`config.mk`:
```
export PLATFORM = asap7
export DESIGN_NAME = minibyte_arbmux
export DESIGN_NICKNAME = d
export VERILOG_FILES = /design/src/rtl/minibyte_pkg.sv /design/src/rtl/minibyte_rr_pick.sv /design/src/rtl/minibyte_arbmux.sv
export SDC_FILE = /design/constraint.sdc
export NUM_CORES = 1
export LEC_CHECK = 0
export ABC_AREA = 1
export BUFFER_PORTS_ARGS = -buffer_cell BUFx2_ASAP7_75t_R
export CORE_UTILIZATION = 45
export CORNER = TC
export CTS_CLUSTER_SIZE = 24
export DETAILED_ROUTE_END_ITERATION = 7
export PLACE_DENSITY = 0.71
export SYNTH_ARGS = -nofsm -noshare
export SYNTH_HDL_FRONTEND = slang
export SYNTH_HIERARCHICAL = 1
export SYNTH_MINIMUM_KEEP_SIZE = 0
export SYNTH_SLANG_ARGS = --single-unit
```
`constraint.sdc`:
```
# times in ps, capacitances in fF
create_clock -name clk_in -period 390 [get_ports clk_in]
set_input_delay 78 -clock clk_in [delete_from_list [all_inputs] [get_ports clk_in]]
set_output_delay 78 -clock clk_in [all_outputs]
set_load 0.5 [all_outputs]
```
`src/rtl/minibyte_pkg.sv`:
```
// minibyte_pkg
// Shared definitions for the minibyte bus-multiplexer blocks.
//   MUX_MODE_DIRECT / MUX_MODE_RR : encodings of the arbitration mode input.
//   MAX_CH                        : largest supported channel count.
//   onehot()                      : index -> one-hot vector (MAX_CH bits wide;
//                                   callers slice to their channel count).
package minibyte_pkg;

  localparam logic MUX_MODE_DIRECT = 1'b0;
  localparam logic MUX_MODE_RR     = 1'b1;

  localparam int MAX_CH = 16;

  function automatic logic [MAX_CH-1:0] onehot(input logic [3:0] idx);
    logic [MAX_CH-1:0] v;
    v      = '0;
    v[idx] = 1'b1;
    return v;
  endfunction

endpackage

```
`src/rtl/minibyte_rr_pick.sv`:
```
// minibyte_rr_pick
// Combinational rotate-priority picker. Searches req upward starting at the
// channel just after last_ptr, wrapping NUM_CH-1 -> 0, so last_ptr itself is
// examined last.
// Ports:
//   req      in  NUM_CH  per-channel request
//   last_ptr in  SEL_W   most recently served channel (< NUM_CH)
//   found    out 1       at least one channel requests
//   idx      out SEL_W   winning channel index (0 when !found)
module minibyte_rr_pick
  import minibyte_pkg::*;
#(
  parameter int NUM_CH = 4,
  parameter int SEL_W  = $clog2(NUM_CH)
) (
  input  logic [NUM_CH-1:0] req,
  input  logic [SEL_W-1:0]  last_ptr,
  output logic              found,
  output logic [SEL_W-1:0]  idx
);

  logic [SEL_W-1:0] c;

  always_comb begin
    found = 1'b0;
    idx   = '0;
    c     = '0;
    // Offset 1 is the highest priority; offset NUM_CH lands back on last_ptr.
    for (int i = 1; i <= NUM_CH; i++) begin
      c = SEL_W'((int'(last_ptr) + i) % NUM_CH);
      if (!found && req[c]) begin
        found = 1'b1;
        idx   = c;
      end
    end
  end

endmodule

```
`src/rtl/minibyte_arbmux.sv`:
```
// minibyte_arbmux
// N-channel, WIDTH-bit registered bus multiplexer. Each cycle at most one
// requesting channel is granted (direct select or round-robin) and its word
// is captured into a one-entry output register drained by a valid/ready
// handshake. Accept and reload can happen on the same edge, giving one word
// per cycle under continuous demand.
// Ports:
//   clk_in    in  1             clock, rising edge
//   rst_in    in  1             synchronous active-high reset
//   mode_in   in  1             0 = direct select, 1 = round-robin
//   sel_in    in  SEL_W         channel index for direct mode
//   req_in    in  NUM_CH        per-channel request
//   data_in   in  NUM_CH*WIDTH  channel c at [c*WIDTH +: WIDTH]
//   gnt_out   out NUM_CH        one-hot grant, high in the capture cycle
//   data_out  out WIDTH         registered selected word
//   ch_out    out SEL_W         channel that supplied data_out
//   valid_out out 1             data_out holds an unconsumed word
//   ready_in  in  1             consumer takes data_out this cycle
// NUM_CH is intended for 2..16.
module minibyte_arbmux
  import minibyte_pkg::*;
#(
  parameter  int WIDTH  = 8,
  parameter  int NUM_CH = 4,
  localparam int SEL_W  = $clog2(NUM_CH)
) (
  input  logic                    clk_in,
  input  logic                    rst_in,
  input  logic                    mode_in,
  input  logic [SEL_W-1:0]        sel_in,
  input  logic [NUM_CH-1:0]       req_in,
  input  logic [NUM_CH*WIDTH-1:0] data_in,
  output logic [NUM_CH-1:0]       gnt_out,
  output logic [WIDTH-1:0]        data_out,
  output logic [SEL_W-1:0]        ch_out,
  output logic                    valid_out,
  input  logic                    ready_in
);

  localparam int PAD_CH = 1 << SEL_W;

  logic [WIDTH-1:0]  data_p1;
  logic [SEL_W-1:0]  ch_p1;
  logic              vld_p1;
  logic [SEL_W-1:0]  last_ptr;

  logic [PAD_CH-1:0] req_pad;
  logic              direct_found;
  logic              rr_found;
  logic [SEL_W-1:0]  rr_idx;
  logic              win_found;
  logic [SEL_W-1:0]  winner;
  logic              can_load;
  logic              load;
  logic [WIDTH-1:0]  win_data;
  logic [MAX_CH-1:0] win_oh;

  minibyte_rr_pick #(
    .NUM_CH (NUM_CH),
    .SEL_W  (SEL_W)
  ) u_rr_pick (
    .req      (req_in),
    .last_ptr (last_ptr),
    .found    (rr_found),
    .idx      (rr_idx)
  );

  // Stage p0: winner selection, grant and data steering (combinational).
  // The request vector is zero-padded to a power of two so an out-of-range
  // sel_in (possible when NUM_CH is not a power of two) simply sees no request.
  always_comb begin
    req_pad              = '0;
    req_pad[NUM_CH-1:0]  = req_in;
    direct_found         = req_pad[sel_in];

    if (mode_in == MUX_MODE_RR) begin
      win_found = rr_found;
      winner    = rr_idx;
    end else begin
      win_found = direct_found;
      winner    = sel_in;
    end

    can_load = !vld_p1 || ready_in;
    load     = can_load && win_found && !rst_in;

    win_data = '0;
    for (int c = 0; c < NUM_CH; c++) begin
      if (winner == SEL_W'(c)) begin
        win_data = data_in[c*WIDTH +: WIDTH];
      end
    end

    win_oh  = onehot(4'(winner));
    gnt_out = load ? win_oh[NUM_CH-1:0] : '0;
  end

  // Stage p1: one-entry output register with valid/ready handshake.
  always_ff @(posedge clk_in) begin
    if (rst_in) begin
      vld_p1   <= 1'b0;
      data_p1  <= '0;
      ch_p1    <= '0;
      last_ptr <= SEL_W'(NUM_CH - 1);
    end else if (load) begin
      vld_p1   <= 1'b1;
      data_p1  <= win_data;
      ch_p1    <= winner;
      last_ptr <= winner;
    end else if (ready_in && vld_p1) begin
      vld_p1   <= 1'b0;
    end
  end

  assign data_out  = data_p1;
  assign ch_out    = ch_p1;
  assign valid_out = vld_p1;

endmodule

```
== Word level (Yosys, flattened, before mapping) ==
Cells that the tools add are included.
Widths: inputs -> output; s select.
Word-level totals
  output and inout port bits: 15
  logic and storage cells: 62
  register bits after elaboration: 13
Operators by class
  equal/unequal tests: 3
  add/subtract/negate cells: 4
  $lt $le $gt $ge: 7
  reductions and logical operators: 15
  multiplexer cells: 29
Operators with widths (count)
  $mux 8: 4
  $lt 2x3->1 const B: 5
  $mux 1: 13
  $bmux 1 s2: 5
  $mux 2: 5
  $logic_and 1x1->1: 7
  $logic_not 1->1: 5
  $lt 2x5->1 const B: 1
  $add 2x1->2 const B: 2
  $add 2x2->2 const B: 2
  $eq 2x2->1 const B: 2
  $mux 4: 1
  $demux 1 s2: 1
  $eq 2x1->1 const B: 1
  $ge 2x1->1 const B: 1
  $logic_not 2->1: 1
  $reduce_bool 2->1: 1
  $logic_or 1x1->1: 1

== Longest topological paths before layout ==
Gate-level depths: netlist of run 1.
  depth in word-level cells: 19
  mapped depth: 17
  gate-level depth less buffers: 16

== By module ==
Netlist of run 1, hierarchy kept.
Modules (own cells, without submodules)
  minibyte_arbmux: area an instance 19.377 µm², instances 1, cells each 156
  minibyte_rr_pick: area an instance 5.365 µm², instances 1, cells each 50

== Worst setup path after synthesis of run 1 ==
No wires, ideal clock.
  path type: register to output
  start: register last_ptr[0]
  end: output gnt_out[2]
  data arrival time: 357.2 ps
  path buffers: 2
  stages on the path, launching flop included: 15
  required time: 312.0 ps
  slack: -45.2 ps
  cells stage by stage: DFFHQNx1 > INVx1 > INVx2 > NAND2x2 > NAND2x2 > NOR2x1 > NOR2x1 > NAND3x1 > NAND3x1 > NAND2x1 > OAI21x1 > BUFx3 > BUFx2 > NAND2x1 > NOR2x1
On the way
  word-level cells in the longest chain between the ends: 19
  elaborated cells between the ends (all ways): 36
  those cells by class: add/sub (4); order compare (2); mux (21); reduce/logical (9)
Ends and longest elaborated chain
  start: declaration: line minibyte_arbmux.sv:45  | logic [SEL_W-1:0] last_ptr;
  start signal: assignment: line minibyte_arbmux.sv:104  | last_ptr <= SEL_W'(NUM_CH - 1);
  start signal: assignment: line minibyte_arbmux.sv:109  | last_ptr <= winner;
  $add 2x1->2: line minibyte_rr_pick.sv:30  | c = SEL_W'((int'(last_ptr) + i) % NUM_CH);
  $bmux 1 s2: line minibyte_rr_pick.sv:31  | if (!found && req[c]) begin
  $mux 1 (implied by the code): line minibyte_rr_pick.sv:31
  $mux 1: line minibyte_rr_pick.sv:31
  $logic_not 1->1: line minibyte_rr_pick.sv:31
  $logic_and 1x1->1: line minibyte_rr_pick.sv:31
  $mux 1: line minibyte_rr_pick.sv:31
  $logic_not 1->1: line minibyte_rr_pick.sv:31
  [4 not listed]
  $mux 2 *: line minibyte_rr_pick.sv:31
  named net rr_idx[1]: line minibyte_arbmux.sv:50  | logic [SEL_W-1:0] rr_idx;
  $mux 2 *: line minibyte_arbmux.sv:76  | if (mode_in == MUX_MODE_RR) begin
  $lt 2x5->1 (implied by the code) or $ge 2x1->1 (tied branches): line minibyte_pkg.sv:17  | v[idx] = 1'b1;
  $logic_and 1x1->1 (implied by the code): line minibyte_pkg.sv:17
  $mux 1 (implied by the code): line minibyte_pkg.sv:17
  $demux 1 s2 *: line minibyte_pkg.sv:17
  $mux 4 *: line minibyte_arbmux.sv:95  | gnt_out = load ? win_oh[NUM_CH-1:0] : '0;
  end: declaration: line minibyte_arbmux.sv:33  | output logic [NUM_CH-1:0] gnt_out,
Mark *: on every way through the listed nets, which the timed path passes. The rest lies on a longest branch. The select of a mux whose other input is x is not followed.

== Worst setup path after layout of run 1 ==
  start: register last_ptr[0]
  end: output gnt_out[0]
The elaborated chain is that of the path after synthesis.

==> run_results.csv, run 1 <==
group,metric,value,unit
sta,worst_slew_margin_rel,76.6,%
finish,register_area,3.79,µm²
place,pre_cts_ws,-2.39,ps
finish,multiInputGateArea,18.2,µm²
grt,grt_pass1_wl,760,µm
detailed_routing,wl_per_cell,1.31,µm
sta,hold_violations,0,
yosys,synth.lib_cells_used.distinct,24,
sta,final.min_clock_period,426,ps
sta,setup_slack,-36.0,ps
finish,nFillCells,312,
floorplanning,die_ar,88.6,µm²
worst_setup_path,timing.setup.critical_path_class,"reg -> out",
detailed_routing,wl_m3,186,µm
cts,htree_levels,1,
yosys,synth_area,24.7,µm²
finish,layout-drive-gt1-share,41.6,%
grt,globalRouteTotalUtil,6.59,%
yosys,netlist_top_cells_count,"NAND2x1 (41), NAND3x1 (36), NOR2x1 (24)",
cts,cts_sinks,13,
worst_setup_path,cp_bufs_invs,5,
outcome,violations,"setup timing",
worst_setup_path,crit_path_top_delay_cell,"DFFHQNx1",
worst_setup_path,timing.critical_path.fanout_max,5,
worst_setup_path,critical_path.top_delay_family,"simple AND/OR/NAND/NOR gates",
place,numPlacedInstances,325,
worst_setup_path,timing.critical_path.arrival,348,ps
yosys,net_count_after_synthesis,248,
detailed_routing,top_metal_used,"M5",
floorplanning,pin_count,57,
yosys,netlist_top_cells_area,"NAND3x1 (23%), DFFHQNx1 (15%), NAND2x1 (14%)",
finish,nNetsFinal,324,
yosys,synthesis.area_per_instance,0.120,µm²
power,static-leakage-power,24.9,nW
worst_setup_path,critPathRequiredTime,312,ps
yosys,yosys_register_bits,13,
yosys,share_of_synthesized_flip_flops_with_an_asynchronous_set_or_reset,0,%
worst_setup_path,worstPathCellList,"INVx2, BUFx6f, NAND2x2, INVx2, OAI21x1, NAND2x2, OR3x1, AOI21x1, NAND2x1, NAND2x2, INVx5, AND3x4, BUFx3",
detailed_routing,drt-pass1-iter-count,4,
flow_run,drv.max_cap_violation_count,0,
floorplanning,rows,27,
detailed_routing,totalWireLength,440,µm
floorplanning,core_area,53.5,µm²
cts,clockBufferDepth,2,
detailed_routing,m4_wirelength,50,µm
cts,postCtsHoldBufs,0,
floorplanning,die_extent_in_x,9.42,µm
power,pwr_density_cell,6600,nW/µm²
detailed_routing,drc_errors,0,
sta,fin_tns_setup,-130,ps
worst_setup_path,timing.critical_path.mode_cell,"NAND2x2",
grt,global_route_overflow,0,
cts,clock_latency_on_the_worst_skew_pair,42,ps
cts,buffer_type_at_the_clock_tree_root,"BUFx2",
yosys,synth-seq-area-share,15.3,%
sta,setup-violations-final,4,
sta,grt_setup_unrepaired,"true",
worst_setup_path,worst_r2r_startpoint,"last_ptr[0]",
sta,timing.clock.skew,3.43,ps
finish,antenna_cells_inserted,0,
worst_setup_path,setup.worst_path.end_class,"primary output",
yosys,synth_top_cell_by_area,"NAND3x1",
hold_path,hp-class,"in -> reg",
place,postPlaceCellArea,30.9,µm²
yosys,synth_largest_type_area_fraction,23.3,%
cts,clk_transition_reported_paths,24,ps
grt,via_count_of_the_first_global_routing_pass,1806,
yosys,most_instantiated_flip_flop_cell_in_the_synthesis_netlist,"DFFHQNx1",
yosys,yosysMostFrequentCell,"NAND2x1",
detailed_routing,route.detailed.vias_per_inst,5.41,
finish,post-route-cell-area,32.0,µm²
worst_setup_path,worstSetupStartpoint,"last_ptr[0]",
sta,tightest_slew,75.0,ps
yosys,synth_warnings,33,
cts,cts_inserted_buffers,3,
outcome,status,"complete, but fails checks",
place,place.gp.congestion,0.551,
place,hpwl_dp,383,µm
cts,cts_tree,"done",
detailed_routing,detailedRoute.firstIterationViolations,22,
sta,final-max-slew-violation-count,0,
power,peakVddDrop,0.00178,V
sta,layout_worst_path_cycle_share,109,%
sta,worst_hold_slack,54.5,ps
detailed_routing,num_vias,1813,
place,io_buffer_count,56,
floorplanning,chipHeight,9.42,µm
worst_setup_path,critical_path.startpoint_type,"flop",
floorplanning,start_util,46.2,%
hold_path,hold_start,"rst_in",
finish,area_growth_syn_to_layout,29.2,%
detailed_routing,m2Wirelength,179,µm
finish,post_layout_nonfiller_instances,335,
yosys,netlist_instances,206,
sta,fmaxAchievable,2350,MHz
detailed_routing,drtAntennaViolNets,0,
grt,grt_max_degree,17,
worst_setup_path,crit_path_max_cell_delay,56,ps
power breakdown:
| group | internal (mW) | leakage (nW) | switching (mW) | total [mW] |
|---|---|---|---|---|
| Combinational | 0.0518 | 21.5 | 0.0777 | 0.129 |
| Clock | 0.0186 | 0.512 | 0.0136 | 0.0322 |
| Sequential | 0.0461 | 2.92 | 0.00323 | 0.0493 |
what timing repair did:
action,CTS,global route
pin swaps,5,4
setup endpoints to repair,4,4
resized for setup,4,2
setup buffers,3,3
gates cloned,0,0
flip-flops by register name, indices dropped and copies added (netlist names):
signal and cells:
ch_out 2, data_out 8, last_ptr 2, valid_out 1
path summary, 6_finish.rpt:
| kind | to | cells past startpoint | slack, ps |
|---|---|---|---|
| min reg2reg | data_out[6] | 3 | 67 |
| max | gnt_out[0] | 13 | -36 |
| max reg2reg | data_out[6] | 16 | 14 |
| min | ch_out[1] | 2 | 55 |
layer usage:
layer	GRT usage [%]	vias to the layer above
M7	0	-
M6	0	0
M5	3.16	0
M4	3.35	23
M3	11.0	77
M2	14.9	913
M1	-	800
final cells by class:
class,count,area share [%]
Clock buffer,4,1.32
Inverter,29,4.83
Multi-Input combinational cell,154,56.8
Sequential cell,13,11.9
Tap cell,54,4.92
Timing Repair Buffer,81,20.3
cells in the final DEF (no fill, tap or decap), types with 8 or more instances in the layout:
cell,Yosys,routed
BUFx2,2,56
DFFHQNx1,13,13
INVx2,6,8
NOR2x1,24,24
OAI21x1,16,16
BUFx3,2,25
AOI21x1,15,15
INVx1,20,17
NAND2x2,10,11
NAND2x1,41,40
NAND3x1,36,36
metrics by stage:
stage | total power [mW] | utilization [%]
5_1_grt | 0.220 | 59.7
6_report | 0.211 | 59.7
2_1_floorplan | 0.154 | -
4_1_cts | 0.211 | 59.2
3_5_place_dp | 0.176 | 57.7
3_3_place_gp | 0.176 | 57.7
kinds of logic (layout without fill, tap and decap cells):
family / Yosys count / count (layout) / share of synthesized area (%)
xor gates and xnor gates: 1 / 1 / 0.648
AOI/OAI and AO/OA: 33 / 33 / 15.7
DFF: 13 / 13 / 15.3
buffers and inverters: 39 / 114 / 11.5
and+or+nand+nor: 120 / 120 / 56.8
worst reg2reg max path, stage delays in order, from the launching register on:
cell and delay [ps]:
DFFHQNx1 55, INVx2 22, BUFx6f 26, NAND2x2 15, INVx2 9, OAI21x1 14
NAND2x2 24, NOR2x2 16, NAND2x1 15, NAND3x1 15, AND2x2 26, NOR2x2 16
BUFx3 44, NAND3x1 21, NAND2x1 18, NOR2x1 16, AOI21x1 13
Note: power is estimated with default switching activity, not from simulation.
==> run 2, diff against run 1 <==
Settings changed: BUFFER_PORTS_ARGS -buffer_cell BUFx2_ASAP7_75t_R to unset, DONT_BUFFER_PORTS set to 1, PLACE_DENSITY 0.71 to 0.59.
Clock period 390 ps to 500 ps, I/O delays scaled along.
==> run 2 against run 1 <==
  * The flow now finishes without violations
  * Count of clock-buffer cells in the layout unchanged
  * Worst hold slack worse by 7.1 ps
  * Global-route usage decreased by 0.27 points
  * Sequential power fell by 22%
  * Sequential cell count is the same
  * Register-to-register slack better by 79 ps
  * Routed wire length down 1.1%
  * Total power shrank 31%
  * Sequential share of layout area increased by 2.6 points
  * First-iteration DRC count decreased by 73%
  * Non-clock buffer count is 72 lower
  * Cell count down 21%
==> run_results.csv, run 2 (same netlist as run 1, synthesis figures left out) <==
group,metric,value,unit
outcome,status,"completed",
finish,mostFrequentLayoutCell,"NAND2x1",
detailed_routing,wl_per_cell,1.65,µm
grt,globalRouteTotalUtil,6.32,%
detailed_routing,detailedRoute.firstIterationViolations,6,
hold_path,hp-class,"in -> reg",
detailed_routing,m2Wirelength,172,µm
sta,worst_hold_slack,47.4,ps
cts,cts_sinks,13,
detailed_routing,drtAntennaViolNets,0,
finish,layout.core_utilization,49.0,%
power,static-leakage-power,17.9,nW
detailed_routing,m4_wirelength,51,µm
grt,via_count_of_the_first_global_routing_pass,1535,
detailed_routing,top_metal_used,"M5",
finish,multiInputGateArea,18.1,µm²
finish,antenna_cells_inserted,0,
grt,grt_pass1_wl,710,µm
floorplanning,pin_count,57,
sta,grt_setup_unrepaired,"false",
sta,setup-violations-final,0,
detailed_routing,totalWireLength,435,µm
detailed_routing,drt-pass1-iter-count,3,
cts,postCtsHoldBufs,0,
place,hpwl_dp,383,µm
sta,tightest_slew,76.0,ps
finish,layout-drive-gt1-share,19.6,%
cts,buffer_type_at_the_clock_tree_root,"BUFx2",
power,peakVddDrop,0.00141,V
floorplanning,die_ar,88.6,µm²
worst_setup_path,critPathRequiredTime,400,ps
sta,fmaxAchievable,2100,MHz
cts,cts_tree,"done",
sta,worst_slew_margin_rel,76.3,%
floorplanning,start_util,46.2,%
cts,clk_transition_reported_paths,23,ps
place,pre_cts_ws,54.3,ps
sta,hold_violations,0,
flow_run,drv.max_cap_violation_count,0,
grt,grt_max_degree,18,
sta,final.min_clock_period,476,ps
worst_setup_path,crit_path_top_delay_cell,"DFFHQNx1",
cts,cts_inserted_buffers,3,
detailed_routing,route.detailed.vias_per_inst,5.90,
grt,global_route_overflow,0,
finish,final_cell_mix,"NAND2x1 (41), NAND3x1 (36), NOR2x1 (24), INVx1 (20), OAI21x1 (16)",
place,numPlacedInstances,256,
finish,area_growth_syn_to_layout,6.07,%
floorplanning,rows,27,
worst_setup_path,timing.critical_path.mode_cell,"NAND2x2",
sta,setup_slack,24.5,ps
sta,timing.clock.skew,3.84,ps
detailed_routing,num_vias,1552,
finish,post_layout_nonfiller_instances,263,
detailed_routing,wl_m3,184,µm
worst_setup_path,timing.setup.critical_path_class,"reg -> out",
worst_setup_path,critical_path.startpoint_type,"flop",
finish,flip_flop_count_of_the_largest_register_all_copies_and_words_added,8,
cts,htree_levels,1,
place,place.gp.congestion,0.563,
floorplanning,die_extent_in_x,9.42,µm
detailed_routing,drc_errors,0,
sta,final-max-slew-violation-count,0,
worst_setup_path,setup.worst_path.end_class,"primary output",
floorplanning,core_area,53.5,µm²
finish,register_area,3.79,µm²
worst_setup_path,worstPathCellList,"INVx1, BUFx4f, NAND2x2, NAND2x2, NAND2x2, INVx2, NOR2x2, NOR2x1, AOI21x1, NAND2x1, NAND2x2, INVx5, AND3x4",
worst_setup_path,crit_path_max_cell_delay,52,ps
worst_setup_path,timing.critical_path.arrival,376,ps
sta,layout_worst_path_cycle_share,95.1,%
cts,clock_latency_on_the_worst_skew_pair,42,ps
cts,clockBufferDepth,2,
floorplanning,chipHeight,9.42,µm
worst_setup_path,timing.critical_path.fanout_max,17,
power,pwr_density_cell,5520,nW/µm²
finish,nNetsFinal,252,
sta,fin_tns_setup,0,ps
place,io_buffer_count,0,
finish,nFillCells,321,
## run 2: changes by cell type in the layout (fill, tap and decap cells not counted), moves of 2 or more
cell    delta
BUFx2     -53
BUFx3     -18
BUFx6f     -2
INVx1      +3
INVx2      -2
## run 2: repair_timing
action	in CTS	in global routing
resized for setup	0	4
setup buffers	0	3
endpoints found under the setup margin	0	3
## run 2: layer usage
metal	vias to the layer above	global-route usage, %
M1	656	-
M2	784	13.8
M3	85	10.8
M4	27	3.45
M5	0	3.12
M6	0	0
M7	-	0
## run 2: worst paths after layout
path                 endpoint  slack (ps)  cells past startpoint   startpoint
hold reg to reg   data_out[5]          68                      3  data_out[5]
setup reg to reg  data_out[6]          93                     16  last_ptr[0]
hold / removal      ch_out[1]          47                      1       rst_in
setup / recovery   gnt_out[0]          24                     13  last_ptr[0]
## run 2: final cells by class
type / instances / share of cell area [%]
clock buffer: 4 / 1.61
sequential: 13 / 14.4
tap: 54 / 6.00
inverter: 29 / 5.67
timing repair buffer: 9 / 3.33
multi-input combinational: 154 / 68.9
## run 2: report_power, final
part	switching (mW)	leakage, nW	internal, mW
registers	0.00249	2.92	0.0360
logic	0.0547	14.4	0.0270
clock network	0.0103	0.512	0.0145
total	0.0675	17.9	0.0774
## run 2: stage by stage
stage	power, mW	cell area, µm²
2_1_floorplan	0.119	24.7
3_3_place_gp	0.119	25.5
3_5_place_dp	0.120	25.5
4_1_cts	0.144	25.9
5_1_grt	0.151	26.2
6_report	0.145	26.2
## run 2: worst max-delay path, delay by kind of cell, from the launching register on
kind | cells | cell delay [ps]
flip-flops | 1 | 52
AND/OR/NAND/NOR | 8 | 158
AO/OA/AOI/OAI | 1 | 15
buffers and inverters | 4 | 105
==> run 3, diff against run 2 <==
==> constraint.sdc (replaced) <==
# times in ps, capacitances in fF
create_clock -name clk_in -period 500 [get_ports clk_in]
set_input_delay 0 -clock clk_in [delete_from_list [all_inputs] [get_ports clk_in]]
set_output_delay 0 -clock clk_in [all_outputs]
set_load 0.5 [all_outputs]
==> run 3 against run 2 <==
  * Non-clock buffer count up 32
  * Count of clock-buffer cells in the layout unchanged
  * Worst hold slack worse by 45 ps
  * Sequential share of layout area down 1.0 points
  * Register-to-register slack worse by 67 ps
  * Combinational power up 13%
  * Sequential cell count unchanged
  * Maximum frequency up 0.34%
  * Critical path depth up 5
  * First-iteration DRC count rose to 3.5 times the previous value
  * Critical endpoint is now data_out[7]
==> run_results.csv, run 3 (same netlist as run 1, synthesis figures left out) <==
group,metric,value,unit
floorplanning,die_extent_in_x,9.42,µm
finish,antenna_cells_inserted,0,
cts,buffer_type_at_the_clock_tree_root,"BUFx2",
worst_setup_path,r2r.worst_path.cells,18,
worst_setup_path,critical_path.startpoint_type,"flop",
worst_setup_path,crit_path_max_cell_delay,75,ps
worst_setup_path,worstPathCellList,"INVx1, BUFx3, NAND2x2, INVx2, OAI21x1, NAND2x2, NOR2x2, NAND2x1, NAND3x1, NAND2x1, OAI21x1, NAND3x1, NAND2x1, BUFx2, NOR2x1, BUFx2, AOI21x1, BUFx2",
flow_run,drv.max_cap_violation_count,0,
worst_setup_path,worst_r2r_startpoint,"last_ptr[0]",
finish,area_growth_syn_to_layout,14.2,%
cts,cts_inserted_buffers,3,
detailed_routing,route.detailed.vias_per_inst,5.88,
worst_setup_path,timing.critical_path.depth,18,
worst_setup_path,crit_path_top_delay_cell,"OAI21x1",
detailed_routing,num_vias,1736,
worst_setup_path,setup.worst_path.end_class,"flop",
grt,via_count_of_the_first_global_routing_pass,1769,
place,place.gp.congestion,0.545,
cts,cts_repair_resize_count,0,
floorplanning,pin_count,57,
grt,global_route_overflow,0,
power,power_switching_share,47.2,%
detailed_routing,detailedRoute.firstIterationViolations,21,
floorplanning,rows,27,
power,peakVddDrop,0.00119,V
floorplanning,die_ar,88.6,µm²
sta,layout_worst_path_cycle_share,94.8,%
sta,fin_tns_setup,0,ps
power,power.combinational.fraction,62.0,%
grt,globalRouteTotalUtil,6.72,%
cts,cts_sinks,13,
worst_setup_path,cp_bufs_invs,6,
sta,final.min_clock_period,474,ps
finish,nNetsFinal,284,
sta,worst_slew_margin_rel,30.2,%
sta,timing.clock.skew,2.59,ps
sta,grt_setup_unrepaired,"false",
power,pwr_density_cell,5280,nW/µm²
cts,clock_latency_on_the_worst_skew_pair,42,ps
hold_path,hold_start,"rst_in",
finish,final_cell_mix,"BUFx2 (43), NAND2x1 (41), NAND3x1 (36), NOR2x1 (24), INVx1 (20)",
power,clkPwrFrac,12.2,%
cts,clockBufferDepth,2,
worst_setup_path,critical_path.top_delay_family,"simple AND/OR/NAND/NOR gates",
cts,clk_transition_reported_paths,24,ps
place,postPlaceCellArea,25.1,µm²
worst_setup_path,r2r_slack,26,ps
power,switchingPower,0.0703,mW
finish,flip_flop_count_of_the_largest_register_all_copies_and_words_added,8,
detailed_routing,drt-pass1-iter-count,3,
detailed_routing,drc_errors,0,
detailed_routing,drtAntennaViolNets,0,
grt,grt_pass1_wl,770,µm
power,cell_internal_pwr,0.0788,mW
cts,htree_levels,1,
hold_path,hold_end,"last_ptr[1]",
sta,hold_violations,0,
sta,setup-violations-final,0,
sta,final-max-slew-violation-count,0,
place,hpwl_dp,386,µm
detailed_routing,wl_per_cell,1.57,µm
finish,layout.core_utilization,52.8,%
outcome,status,"completed",
floorplanning,start_util,46.2,%
power,static-leakage-power,19.7,nW
sta,worst_hold_slack,2.37,ps
hold_path,hp-class,"in -> reg",
finish,layout-drive-gt1-share,30.3,%
place,io_buffer_count,0,
power,fin_total_pwr,0.149,mW
detailed_routing,totalWireLength,462,µm
worst_setup_path,critPathRequiredTime,542,ps
finish,post-route-cell-area,28.3,µm²
power,p_seq_share,25.8,%
floorplanning,core_area,53.5,µm²
cts,cts_tree,"done",
sta,tightest_slew,223,ps
worst_setup_path,worstSetupStartpoint,"last_ptr[0]",
sta,fmaxAchievable,2110,MHz
grt,grt_max_degree,19,
worst_setup_path,critical_path.reg2reg.endpoint,"data_out[7]",
worst_setup_path,timing.setup.critical_path_class,"reg -> reg",
floorplanning,chipHeight,9.42,µm
finish,mostFrequentLayoutCell,"BUFx2",
worst_setup_path,timing.critical_path.arrival,516,ps
hold_path,hold-path-cell-count,4,
worst_setup_path,timing.critical_path.fanout_max,18,
==> run 3: repair_timing <==
action / in CTS / in global routing
hold endpoints to repair: 13 / 0
hold buffers: 39 / 0
setup buffers: 0 / 0
==> run 3: worst min-delay path, stage by stage <==
cell,delay [ps]
BUFx2,15
BUFx2,25
AOI21x1,11
NAND2x1,8
==> run 3: cell type report <==
class | count | area [µm²]
Fill cell | 298 | 25.3
Multi-Input combinational cell | 154 | 18.1
Sequential cell | 13 | 3.79
Timing Repair Buffer | 41 | 3.02
Tap cell | 54 | 1.57
Inverter | 29 | 1.49
Clock buffer | 4 | 0.292
==> run 3: how the worst max path moves through the flow <==
stage                       end
global route        data_out[7]
CTS                 data_out[7]
finish              data_out[7]
global placement    data_out[5]
detailed placement  data_out[5]
floorplan           data_out[0]
==> run 3: power groups by stage <==
stage                     logic (mW)  registers (mW)  clock network, mW
after global routing          0.0972          0.0388             0.0197
after detailed placement      0.0787          0.0398                  0
final                         0.0924          0.0385             0.0182
after CTS                     0.0927          0.0385             0.0185
after global placement        0.0777          0.0398                  0
after floorplan               0.0793          0.0395                  0
==> run 3: layer usage <==
metal / up-vias / routed length (µm) / global-route usage, % / share of wire, %
M4: 27 / 53 / 3.12 / 11
M3: 92 / 213 / 13.3 / 46
M5: 0 / 26 / 2.87 / 5.6
M6: 0 / 0 / 0 / 0
M2: 897 / 168 / 13.4 / 36
M1: 720 / - / - / -
M7: - / 0 / 0 / 0
==> run 3: stage by stage <==
| step | worst slack, ps | cells |
|---|---|---|
| finish | 26.1 | 295 |
| floorplan | 111 | 206 |
| global placement | 84.3 | 252 |
| CTS | 28.3 | 295 |
| detailed placement | 79.1 | 252 |
| global route | 8.20 | 295 |
